==> config.mk <==
export PLATFORM = ihp-sg13g2
export DESIGN_NAME = fetch_stage_flat
export DESIGN_NICKNAME = d
export VERILOG_FILES = /design/src/rtl/fetch_stage_if.sv /design/src/rtl/fetch_stage.sv /design/src/flat_wrapper.sv
export SDC_FILE = /design/constraint.sdc
export NUM_CORES = 1
export LEC_CHECK = 0
export ABC_AREA = 1
export BUFFER_PORTS_ARGS = -buffer_cell sg13g2_buf_4
export CORE_UTILIZATION = 60
export CTS_CLUSTER_SIZE = 8
export DETAILED_ROUTE_END_ITERATION = 10
export PLACE_DENSITY_LB_ADDON = 0.05
export SYNTH_ARGS = -nofsm -noshare
export SYNTH_HDL_FRONTEND = slang
export SYNTH_SLANG_ARGS = --single-unit
==> constraint.sdc <==
create_clock -name clk -period 5.35 [get_ports clk]
set_input_delay 0.8025 -clock clk [delete_from_list [all_inputs] [get_ports clk]]
set_output_delay 0.8025 -clock clk [all_outputs]
set_load 0.05 [all_outputs]
==> src/rtl/fetch_stage_if.sv <==
// Bundle between the fetch stage and its surroundings: control in, imem preload port, IF outputs.
// The fetch stage takes the slave modport; the driver of start/stall/branch/imem takes master.
interface fetch_stage_if #(
  parameter int unsigned ADDR_W = 5
);
  logic              start;
  logic              stall;
  logic              branch_taken;
  logic [31:0]       branch_target;
  logic              imem_we;
  logic [ADDR_W-1:0] imem_waddr;
  logic [31:0]       imem_wdata;
  logic [31:0]       if_instr;
  logic [31:0]       if_pc;
  logic              if_valid;
  logic              if_wr;
  logic [31:0]       pc;
  logic              halted;
  logic [15:0]       fetch_cnt;

  modport master (
    output start, stall, branch_taken, branch_target, imem_we, imem_waddr, imem_wdata,
    input  if_instr, if_pc, if_valid, if_wr, pc, halted, fetch_cnt
  );

  modport slave (
    input  start, stall, branch_taken, branch_target, imem_we, imem_waddr, imem_wdata,
    output if_instr, if_pc, if_valid, if_wr, pc, halted, fetch_cnt
  );
endinterface

==> src/rtl/fetch_stage.sv <==
// Instruction-fetch stage: PC, preloadable imem, one registered instruction per cycle.
// Stalls on hazards, redirects on taken branches, stops on the halt word.
module fetch_stage #(
  parameter int unsigned ADDR_W    = 5,
  parameter logic [31:0] RESET_PC  = 32'h0000_0000,
  parameter logic [31:0] HALT_WORD = 32'hFFFF_FFFF,
  parameter logic [31:0] NOP_WORD  = 32'h0000_0000
) (
  input logic          clk,
  input logic          reset,
  fetch_stage_if.slave bus
);
  localparam int unsigned Depth = 2 ** ADDR_W;

  typedef enum logic [1:0] {StIdle, StRun, StHalt} state_e;

  state_e      state_q;
  logic [31:0] pc_q;
  logic [31:0] instr_q;
  logic [31:0] if_pc_q;
  logic        valid_q;
  logic        halted_q;
  logic [15:0] cnt_q;

  logic [31:0] imem [Depth];
  logic [31:0] word;
  logic [31:0] target;

  always_comb begin
    word   = imem[pc_q[ADDR_W+1:2]];
    target = bus.branch_target & ~32'h3;
  end

  // No reset on the array; a same-edge write is only seen by later fetches.
  always_ff @(posedge clk) begin
    if (bus.imem_we) begin
      imem[bus.imem_waddr] <= bus.imem_wdata;
    end
  end

  always_ff @(posedge clk or negedge reset) begin
    if (!reset) begin
      state_q  <= StIdle;
      pc_q     <= RESET_PC;
      instr_q  <= NOP_WORD;
      if_pc_q  <= 32'h0;
      valid_q  <= 1'b0;
      halted_q <= 1'b0;
      cnt_q    <= 16'h0;
    end else begin
      case (state_q)
        StIdle: begin
          if (bus.start) begin
            state_q <= StRun;
          end
        end
        StRun, StHalt: begin
          if (bus.branch_taken) begin
            state_q  <= StRun;
            pc_q     <= target;
            instr_q  <= NOP_WORD;
            valid_q  <= 1'b0;
            halted_q <= 1'b0;
          end else if (!bus.stall && state_q == StRun) begin
            if (word == HALT_WORD) begin
              state_q  <= StHalt;
              instr_q  <= NOP_WORD;
              valid_q  <= 1'b0;
              halted_q <= 1'b1;
            end else begin
              instr_q <= word;
              if_pc_q <= pc_q;
              valid_q <= 1'b1;
              pc_q    <= pc_q + 32'd4;
              if (cnt_q != 16'hFFFF) begin
                cnt_q <= cnt_q + 16'd1;
              end
            end
          end
        end
        default: state_q <= StIdle;
      endcase
    end
  end

  always_comb begin
    bus.if_instr  = instr_q;
    bus.if_pc     = if_pc_q;
    bus.if_valid  = valid_q;
    bus.if_wr     = ~bus.stall & (state_q != StIdle);
    bus.pc        = pc_q;
    bus.halted    = halted_q;
    bus.fetch_cnt = cnt_q;
  end
endmodule
==> src/flat_wrapper.sv <==
// flat-port wrapper written by rule: the top's interface ports become plain ports
module fetch_stage_flat 
#(
  parameter int unsigned ADDR_W    = 5,
  parameter logic [31:0] RESET_PC  = 32'h0000_0000,
  parameter logic [31:0] HALT_WORD = 32'hFFFF_FFFF,
  parameter logic [31:0] NOP_WORD  = 32'h0000_0000
)
  (clk, reset, bus_start, bus_stall, bus_branch_taken, bus_branch_target, bus_imem_we, bus_imem_waddr, bus_imem_wdata, bus_if_instr, bus_if_pc, bus_if_valid, bus_if_wr, bus_pc, bus_halted, bus_fetch_cnt);
  fetch_stage_if #(.ADDR_W(ADDR_W)) bus_i ();
  input logic clk;
  input logic reset;
  input wire logic [$bits(bus_i.start)-1:0] bus_start;
  input wire logic [$bits(bus_i.stall)-1:0] bus_stall;
  input wire logic [$bits(bus_i.branch_taken)-1:0] bus_branch_taken;
  input wire logic [$bits(bus_i.branch_target)-1:0] bus_branch_target;
  input wire logic [$bits(bus_i.imem_we)-1:0] bus_imem_we;
  input wire logic [$bits(bus_i.imem_waddr)-1:0] bus_imem_waddr;
  input wire logic [$bits(bus_i.imem_wdata)-1:0] bus_imem_wdata;
  output wire logic [$bits(bus_i.if_instr)-1:0] bus_if_instr;
  output wire logic [$bits(bus_i.if_pc)-1:0] bus_if_pc;
  output wire logic [$bits(bus_i.if_valid)-1:0] bus_if_valid;
  output wire logic [$bits(bus_i.if_wr)-1:0] bus_if_wr;
  output wire logic [$bits(bus_i.pc)-1:0] bus_pc;
  output wire logic [$bits(bus_i.halted)-1:0] bus_halted;
  output wire logic [$bits(bus_i.fetch_cnt)-1:0] bus_fetch_cnt;
  assign bus_i.start = bus_start;
  assign bus_i.stall = bus_stall;
  assign bus_i.branch_taken = bus_branch_taken;
  assign bus_i.branch_target = bus_branch_target;
  assign bus_i.imem_we = bus_imem_we;
  assign bus_i.imem_waddr = bus_imem_waddr;
  assign bus_i.imem_wdata = bus_imem_wdata;
  assign bus_if_instr = bus_i.if_instr;
  assign bus_if_pc = bus_i.if_pc;
  assign bus_if_valid = bus_i.if_valid;
  assign bus_if_wr = bus_i.if_wr;
  assign bus_pc = bus_i.pc;
  assign bus_halted = bus_i.halted;
  assign bus_fetch_cnt = bus_i.fetch_cnt;
  fetch_stage #(.ADDR_W(ADDR_W), .RESET_PC(RESET_PC), .HALT_WORD(HALT_WORD), .NOP_WORD(NOP_WORD)) u_core (.clk(clk), .reset(reset), .bus(bus_i));
endmodule
==> results of run 1 <==
## sequential cells by signal, summed over array words and instances, names as in the netlist
name and cells:
u_core.bus.fetch_cnt 16, u_core.bus.halted 1, u_core.bus.if_instr 32, u_core.bus.if_pc 30
u_core.bus.if_valid 1, u_core.bus.pc 30, u_core.imem 1024, u_core.state_q 2
## synthesized netlist by cell type, types with 4 or more instances
library cell / n
o21ai_1: 1137
nand3_1: 481
buf_2: 67
dfrbpq_1: 1136
nor3_2: 4
buf_1: 374
nor2b_1: 47
buf_8: 65
nor2b_2: 5
nand2b_1: 378
nor3_1: 36
nand2_2: 11
nand4_1: 4
nor2_1: 165
inv_1: 144
a21o_1: 11
nor2_2: 4
nand3b_1: 10
nand2_1: 1528
a22oi_1: 83
xor2_1: 7
buf_4: 59
xnor2_1: 19
a21oi_1: 317
## where the power goes
group	internal [mW]	switching [mW]
Sequential	13.8	0.643
Clock	5.57	2.68
Combinational	2.21	4.74
## worst max-delay path, cell delays in order, from the launching register on
cell,delay [ps]
dfrbpq_1,290
buf_1,200
nor2_1,600
buf_8,250
buf_1,170
buf_1,190
buf_1,190
buf_1,210
a21oi_1,100
nand3_1,60
nand3_1,130
nand3_1,80
nand2_1,160
nor2_1,90
nand2_1,60
nor3_1,190
nand3_1,150
nand2_1,200
buf_1,170
buf_1,170
buf_1,190
nor2_1,60
a21oi_1,60
## final cells by class
class | instances | area share
clock buffers | 205 | 0.0791
inverters | 147 | 0.00691
tie cells | 1028 | 0.0634
flip-flops and latches | 1136 | 0.473
multi-input cells | 4257 | 0.306
repair buffers | 961 | 0.0710
## path summary, 6_finish.rpt
kind / endpoint / depth (start not counted) / start / slack (ps)
hold reg to reg: u_core.imem[4][8] / 2 / u_core.imem[4][8] / 280
setup reg to reg: u_core.bus.pc[12] / 22 / u_core.bus.pc[2] / 1230
max in group asynchronous: u_core.bus.pc[7] / 5 / reset / 3660
min in group asynchronous: u_core.bus.if_pc[27] / 1 / reset / 600
hold / removal: u_core.imem[4][8] / 2 / u_core.imem[4][8] / 280
setup / recovery: u_core.bus.pc[12] / 22 / u_core.bus.pc[2] / 1230
## routing by layer
layer   vias to the layer above  part of all wire
Metal1                    23300                 -
Metal2                    22100              0.49
Metal3                     1567              0.45
Metal4                       12             0.058
Metal5                        -           0.00066
## stage by stage
| stage | hold slack (ps) | worst slack (ps) | utilization | std cells |
|---|---|---|---|---|
| finish | 283 | 1230 | 0.726 | 7734 |
| global route | 292 | 750 | 0.726 | 7734 |
| CTS | 286 | 1140 | 0.726 | 7734 |
| detailed placement | 279 | 1190 | 0.669 | 7529 |
| global placement | 275 | 1240 | 0.669 | 7529 |
| floorplan | 266 | 3070 | - | 7136 |
## cell families after synthesis
| kind of cell | Yosys count | share of synthesized area |
|---|---|---|
| muxes | 2 | 0.000369 |
| AOI/OAI and AO/OA | 1551 | 0.145 |
| buffers and inverters | 715 | 0.0677 |
| and+or+nand+nor | 2678 | 0.217 |
| other | 2 | 0.000148 |
| DFF | 1136 | 0.566 |
| xor gates and xnor gates | 26 | 0.00384 |
==> impl_metrics.py, run 1 <==
metrics = {
    "timing": {
        "setup_viol": 0,
        "drv_fanout": 1,
        "max_freq_mhz": 243,
        "finClkSkew_ps": 13.9,
        "finalHoldViolations": 0,
        "slew_headroom": 0.705,
        "rsz0062_at_grt": "false",
        "worst_pin_slew_ps": 739,
        "fin_setup_tns_ps": 0,
        "finalCritPeriodShare": 0.771,
        "fin_crit_ps": 4120,
        "slew_viol_final": 0,
    },
    "layout": {
        "fillerInstances": 7495,
        "area_growth_pct": 19.6,
        "layout.area.seq_um2": 55700,
        "multiInputGateArea_um2": 36000,
        "nets": 7797,
        "antenna_cells": 0,
        "most-common-layout-cells": "nand2_1, o21ai_1, dfrbpq_1",
        "post-route-cell-area_um2": 118000,
        "layout_commonest_cell": "nand2_1",
        "drive_above_1_share": 0.0556,
    },
    "pwr": {
        "pwr_density_cell_nw_per_um2": 252,
        "finalPower_mw": 29.6,
        "leakage_nw": 3490,
        "ir_drop_mv": 8.08,
    },
    "critical_path": {
        "path_class": "reg2reg",
        "path_max_fanout": 8,
        "worstSetupStartpointType": "flip-flop",
        "cp.arrival_ps": 4410,
        "endpoint_kind": "flip-flop",
        "required_ps": 5640,
    },
    "synthesis": {
        "yosysTopAreaCell": "dfrbpq_1",
        "syn-cell-area_um2": 98400,
        "synth.area.top_cells": "dfrbpq_1, nand2_1, o21ai_1, nand3_1, nand2b_1",
        "synthFlopType": "dfrbpq_1",
        "ys_seq_elements": 1136,
        "yosysSeqAreaShare": 0.566,
        "yosysWarnings": 1,
        "netlist_instances": 6110,
        "syn_area_per_cell_um2": 16.1,
        "synth_top_area_frac": 0.566,
        "ys_types": 35,
    },
    "floorplan": {
        "dieArea_um2": 194000,
        "die_height_um": 440,
        "initial_core_util": 0.607,
        "coreArea_um2": 162000,
        "tapCellCount": 0,
        "die_x_um": 440,
        "rows": 106,
        "io_pins": 190,
    },
    "grt": {
        "metal3_usage": 0.242,
        "grt_first_pass_wirelength_um": 341000,
        "use_metal2": 0.359,
        "antenna_found_initial": 0,
        "grt_overflow_total": 0,
        "grt.busiest_layer": "Metal2",
        "grt_max_degree": 17,
        "grt_util_metal4": 0.00803,
        "grt_pass1_vias": 45400,
        "grt_use_total": 0.150,
    },
    "run_status": {
        "violations": "max-fanout violations",
        "status": "complete, but fails checks",
    },
    "clock_tree": {
        "cts_tree": "done",
        "cts_sinks": 1136,
        "cts_resized": 0,
        "cts_setup_buffers": 0,
        "clk_latency_ps": 420,
        "cts_buffers": 191,
        "path_clk_slew_ps": 20,
        "cts_root_buffer": "buf_16",
        "ctsHoldBuffers": 0,
        "clk_path_buf_depth": 4,
        "htreeDepth": 5,
    },
    "detailed_routing": {
        "vias_per_cell": 6.08,
        "metal2Wirelength_um": 113000,
        "drt_iter0_markers": 3257,
        "dr.pass1.iters": 5,
        "wl_metal3_um": 103000,
        "route.metal4.wl_um": 13400,
        "drc_errors": 0,
        "wire_per_inst_um": 29.7,
        "ant_nets": 0,
        "routed-via-count": 47000,
        "routed_wl_um": 230000,
    },
    "worst_hold_path": {
        "hold_class": "reg2reg",
    },
    "placement": {
        "dp_hpwl_um": 174000,
        "portBuffers": 183,
        "gp_congestion": 0.518,
        "place_area_um2": 108000,
    },
    "run": {
        "maxCapViolCount": 0,
    },
}
Note: power is estimated with default switching activity, not from simulation.
==> run 2, diff against run 1 <==
Settings changed: CORE_UTILIZATION 60 to 55.
Clock period 5.35 ns to 3.6 ns, I/O delays scaled along.
==> run 2 against run 1 <==
The run still ends with max-fanout violations unresolved. First-iteration DRC count is 0.83% lower. Core utilization is 5.6 points lower. Design area is 0.98% higher. Register-to-register slack worse by 820 ps. Critical endpoint is now u_core.bus.pc[28].
==> impl_metrics.py, run 2 (same netlist as run 1, synthesis figures left out) <==
metrics = {
    "floorplan": {
        "die_height_um": 458,
        "rows": 111,
        "dieArea_um2": 210000,
        "tapCellCount": 0,
        "coreArea_um2": 177000,
        "die_x_um": 458,
        "initial_core_util": 0.555,
        "io_pins": 190,
    },
    "timing": {
        "finClkSkew_ps": 14.5,
        "fin_setup_tns_ps": 0,
        "rsz0062_at_grt": "false",
        "max_freq_mhz": 313,
        "setup_viol": 0,
        "finalHoldViolations": 0,
        "worst_pin_slew_ps": 647,
        "fin_crit_ps": 3190,
        "finalCritPeriodShare": 0.887,
        "slew_viol_final": 0,
        "slew_headroom": 0.742,
        "drv_fanout": 1,
    },
    "pwr": {
        "internal_power_mw": 32.3,
        "p_seq_frac": 0.483,
        "netSwitchingFraction": 0.273,
        "leakage_nw": 4360,
        "p_comb_frac": 0.240,
        "pwr_density_cell_nw_per_um2": 374,
        "clockPowerShare": 0.277,
        "power_switching_mw": 12.1,
        "ir_drop_mv": 12.0,
        "finalPower_mw": 44.4,
    },
    "grt": {
        "grt_max_degree": 17,
        "grt_use_total": 0.141,
        "grt_first_pass_wirelength_um": 344000,
        "grt_overflow_total": 0,
        "grt_pass1_vias": 45600,
        "antenna_found_initial": 0,
    },
    "critical_path": {
        "crit_slowest_cell": "dfrbpq_1",
        "required_ps": 3900,
        "path_max_fanout": 8,
        "crit_start": "u_core.bus.pc[2]",
        "cp-endpoint": "u_core.bus.pc[28]",
        "r2r_slack_ps": 410,
        "path_buf_inv": 3,
        "critical_path.most_common_cell": "nand4_1",
        "timing.rr.end": "u_core.bus.pc[28]",
        "cp.arrival_ps": 3490,
        "worstSetupStartpointType": "flip-flop",
        "endpoint_kind": "flip-flop",
        "ff2ff_path_depth": 14,
        "path_class": "reg2reg",
        "crit_family": "simple AND/OR/NAND/NOR gates",
        "critical_path.cell_chain": "nand2_2, buf_1, buf_1, nor2_2, nand4_1, nor3_2, nand4_1, nor3_2, nand4_1, nor3_2, buf_1, nand4_1, a21oi_2, nor2_2",
        "slowest_delay_ps": 370,
        "timing.rr.start": "u_core.bus.pc[2]",
        "path_depth": 14,
    },
    "detailed_routing": {
        "drt_iter0_markers": 3230,
        "routed-via-count": 47000,
        "drc_errors": 0,
        "routed_wl_um": 235000,
        "wire_per_inst_um": 29.9,
        "ant_nets": 0,
        "dr.pass1.iters": 5,
        "vias_per_cell": 6.00,
    },
    "clock_tree": {
        "cts_setup_buffers": 0,
        "cts_buffers": 191,
        "cts_root_buffer": "buf_16",
        "path_clk_slew_ps": 20,
        "htreeDepth": 5,
        "cts_tree": "done",
        "clk_path_buf_depth": 4,
        "clk_latency_ps": 420,
        "cts_sinks": 1136,
        "ctsHoldBuffers": 0,
    },
    "layout": {
        "antenna_cells": 0,
        "drive_above_1_share": 0.0684,
        "layout_commonest_cell": "nand2_1",
        "fillerInstances": 8783,
        "largest_reg_flops": 1024,
        "area_growth_pct": 20.7,
        "most-common-layout-cells": "nand2_1, o21ai_1, dfrbpq_1",
        "nets": 7899,
        "regMostFlops": "u_core.imem",
    },
    "worst_hold_path": {
        "hold_class": "reg2reg",
    },
    "placement": {
        "gp_congestion": 0.460,
        "dp_hpwl_um": 180000,
        "portBuffers": 183,
    },
    "run": {
        "maxCapViolCount": 0,
    },
    "run_status": {
        "status": "complete, but fails checks",
        "violations": "max-fanout violations",
    },
}
[run 2: area by class of cell]
cell class	instances	area, um2	area share
sequential	1136	55700	0.469
multi-input combinational	4257	36100	0.304
timing repair buffer	1063	9480	0.0798
clock buffer	205	9300	0.0783
tie	1028	7460	0.0628
inverter	147	813	0.00684
[run 2: power by group through the flow]
stage	logic, mW	registers (mW)	clock network, mW
after detailed placement	10.5	21.5	0
after global placement	10.4	21.5	0
after floorplan	6.68	21.9	0
after global routing	11.8	21.6	12.8
after CTS	10.6	21.4	12.3
final	10.6	21.4	12.3
[run 2: worst min-delay path, stage by stage (launching register included)]
cell and delay (ps):
dfrbpq_1 170, nand2_1 40, o21ai_1 40
[run 2: how the worst min path moves through the flow]
stage,startpoint,to,slack (ps),cells past startpoint
finish,u_core.imem[0][27],u_core.imem[0][27],280,2
global route,reset,u_core.bus.if_pc[26],240,1
CTS,reset,u_core.bus.if_pc[26],240,1
detailed placement,u_core.imem[0][27],u_core.imem[0][27],280,2
global placement,u_core.imem[24][0],u_core.imem[24][0],270,2
floorplan,u_core.imem[0][0],u_core.imem[0][0],270,2
[run 2: per-stage QoR]
step	worst slack (ps)	instance area, um2	cells	util	hold slack, ps
after floorplan	1320	106000	7136	-	266
after global placement	182	109000	7630	0.617	275
after detailed placement	1.73	109000	7631	0.617	278
after CTS	28.2	119000	7836	0.670	245
after global routing	71.8	119000	7836	0.670	244
final	408	119000	7836	0.670	282
[run 2: what timing repair did]
item / CTS / global route
resized for setup: 2 / 6
hold endpoints to repair: 0 / 0
setup endpoints to repair: 13 / 110
[run 2: per-layer routing]
metal,routed length [um],part of all wire,vias up,GRT usage
Metal1,-,-,23600,-
Metal3,105000,0.45,1548,0.228
Metal5,76,0.00032,-,0
Metal2,118000,0.50,21900,0.341
Metal4,12400,0.053,17,0.00563
==> run 3, diff against run 2 <==
Settings changed: ABC_AREA 1 to unset, CORE_ASPECT_RATIO set to 0.6.
==> run 3 against run 2 <==
The flow still finishes with violations (max-fanout violations). Die area shrank 1.0%. Sequential power hardly changed. Sequential cell count stayed put. Critical path type unchanged.
==> impl_metrics.py, run 3 <==
metrics = {
    "run_status": {
        "status": "complete, but fails checks",
        "violations": "max-fanout violations",
    },
    "clock_tree": {
        "clk_latency_ps": 420,
        "htreeDepth": 5,
        "cts_buffers": 191,
        "path_clk_slew_ps": 20,
        "cts_root_buffer": "buf_16",
        "cts_tree": "done",
        "cts_sinks": 1136,
        "clk_path_buf_depth": 4,
    },
    "synthesis": {
        "netlist_instances": 3785,
        "synth.area.top_cells": "dfrbpq_1, mux2_1, mux4_1, buf_1, buf_8",
        "yosysWarnings": 1,
        "synth_top_area_frac": 0.575,
        "syn-cell-area_um2": 96800,
        "ys_seq_elements": 1136,
        "synthFlopType": "dfrbpq_1",
        "synthMostInstantiatedCell": "mux2_1",
        "yosysTopAreaCell": "dfrbpq_1",
        "yosysSeqAreaShare": 0.575,
        "yosys-top-cells-count": "mux2_1, dfrbpq_1, buf_1, mux4_1, nor2_1",
        "syn_area_per_cell_um2": 25.6,
        "ys_types": 36,
    },
    "floorplan": {
        "die_height_um": 360,
        "io_pins": 190,
        "rows": 85,
        "initial_core_util": 0.557,
        "die_x_um": 577,
        "tapCellCount": 0,
        "dieArea_um2": 208000,
        "coreArea_um2": 174000,
    },
    "detailed_routing": {
        "drc_errors": 0,
        "vias_per_cell": 6.24,
        "dr.pass1.iters": 5,
        "routed_wl_um": 221000,
        "routed-via-count": 33300,
        "drt_iter0_markers": 1545,
        "wire_per_inst_um": 41.3,
        "ant_nets": 0,
    },
    "pwr": {
        "leakage_nw": 4470,
        "pwr_density_cell_nw_per_um2": 334,
        "ir_drop_mv": 7.68,
    },
    "placement": {
        "gp_congestion": 0.493,
        "portBuffers": 183,
        "dp_hpwl_um": 166000,
    },
    "layout": {
        "most-common-layout-cells": "mux2_1, dfrbpq_1, tiehi",
        "largest_reg_flops": 1024,
        "area_growth_pct": 20.7,
        "antenna_cells": 0,
        "regMostFlops": "u_core.imem",
        "layout_commonest_cell": "mux2_1",
        "drive_above_1_share": 0.105,
        "nets": 5409,
    },
    "critical_path": {
        "r2r_slack_ps": 280,
        "timing.rr.start": "u_core.bus.pc[6]",
        "worstSetupStartpointType": "flip-flop",
        "cp.arrival_ps": 3610,
        "path_max_fanout": 8,
        "path_class": "reg2reg",
        "endpoint_kind": "flip-flop",
        "crit_start": "u_core.bus.pc[6]",
        "required_ps": 3900,
    },
    "worst_hold_path": {
        "hold_start": "u_core.bus.if_instr[4]",
        "hold_class": "reg2reg",
    },
    "grt": {
        "grt_first_pass_wirelength_um": 311000,
        "grt_overflow_total": 0,
        "antenna_found_initial": 2,
        "metal3_usage": 0.249,
        "grt_pass1_vias": 35900,
        "grt_use_total": 0.135,
        "grt_util_metal4": 0.00436,
        "grt_max_degree": 17,
        "use_metal2": 0.287,
        "grt.busiest_layer": "Metal2",
    },
    "timing": {
        "timing.hold.ws_ps": 284,
        "setup_viol": 0,
        "slew_headroom": 0.569,
        "drv_fanout": 1,
        "fin_crit_ps": 3320,
        "worst_pin_slew_ps": 1080,
        "fin_setup_tns_ps": 0,
        "finalCritPeriodShare": 0.922,
        "slew_viol_final": 0,
        "finClkSkew_ps": 21.0,
        "max_freq_mhz": 301,
        "rsz0062_at_grt": "false",
        "finalHoldViolations": 0,
    },
    "run": {
        "maxCapViolCount": 0,
    },
}
## run 3: cell types whose count changed after synthesis, sizes merged, moves of 286 or more
cell | before | now
nand2 | 1539 | 98
mux2 | 2 | 1176
o21ai | 1137 | 98
nand3 | 481 | 56
nand2b | 378 | 64
a21oi | 319 | 33
## run 3: worst paths after layout
check / cells past startpoint / endpoint
worst max-delay path: 16 / u_core.bus.pc[5]
worst min-delay path: 2 / u_core.bus.if_instr[4]
worst max register to register: 16 / u_core.bus.pc[5]
worst min register to register: 2 / u_core.bus.if_instr[4]
max in group asynchronous: 5 / u_core.bus.fetch_cnt[4]
min in group asynchronous: 1 / u_core.bus.pc[29]
## run 3: through the flow
stage	std cells	cell area (um2)	utilization	setup slack [ps]	total power [mW]
6_report	5346	117000	0.673	282	39.0
5_1_grt	5346	117000	0.673	30.4	40.0
4_1_cts	5344	117000	0.672	110	39.0
3_5_place_dp	5139	108000	0.619	-89.0	26.8
3_3_place_gp	5139	108000	0.619	-78.5	26.7
2_1_floorplan	4811	104000	-	1350	24.9
## run 3: per-layer routing
layer / vias up / wire length [um]
Metal2: 16000 / 102000
Metal3: 542 / 113000
Metal1: 16800 / -
Metal5: - / 375
Metal4: 11 / 5180
## run 3: cell type report
| class | instances | area, um2 |
|---|---|---|
| Fill cell | 7457 | 56900 |
| Tie cell | 1028 | 7460 |
| Timing Repair Buffer | 782 | 7700 |
| Clock buffer | 205 | 9300 |
| Sequential cell | 1136 | 55700 |
| Inverter | 32 | 180 |
| Multi-Input combinational cell | 2163 | 36600 |
## run 3: cells by family after synthesis
group / count (synthesis) / share of synthesized area
muxes: 1382 / 0.301
DFF: 1136 / 0.575
buffers and inverters: 484 / 0.0472
xor gates and xnor gates: 13 / 0.00195
and+or+nand+nor: 530 / 0.0485
AOI/OAI and AO/OA: 238 / 0.0260
other: 2 / 0.000150
## run 3: repair_timing
action | CTS | global route
pin swaps | 0 | 1
setup endpoints to repair | 47 | 23
setup buffers | 0 | 2
gates resized for setup | 2 | 2
hold buffers | 0 | 0
## run 3: worst max-delay path: stages, from the launching register on
cell and delay (ps):
dfrbpq_1 430, buf_2 300, nor2b_1 350, buf_2 250, a22oi_1 130, and3_1 130, a221oi_1 280, nand4_1 220
or4_1 240, nor4_2 130, buf_2 140, buf_4 130, buf_1 90, a21oi_1 100, buf_1 100, o21ai_1 100
o21ai_1 60
## run 3: power by group
group | internal (mW) | switching (mW)
clock | 8.28 | 4.02
sequential | 20.2 | 0.914
combinational | 2.91 | 2.67
total | 31.4 | 7.60
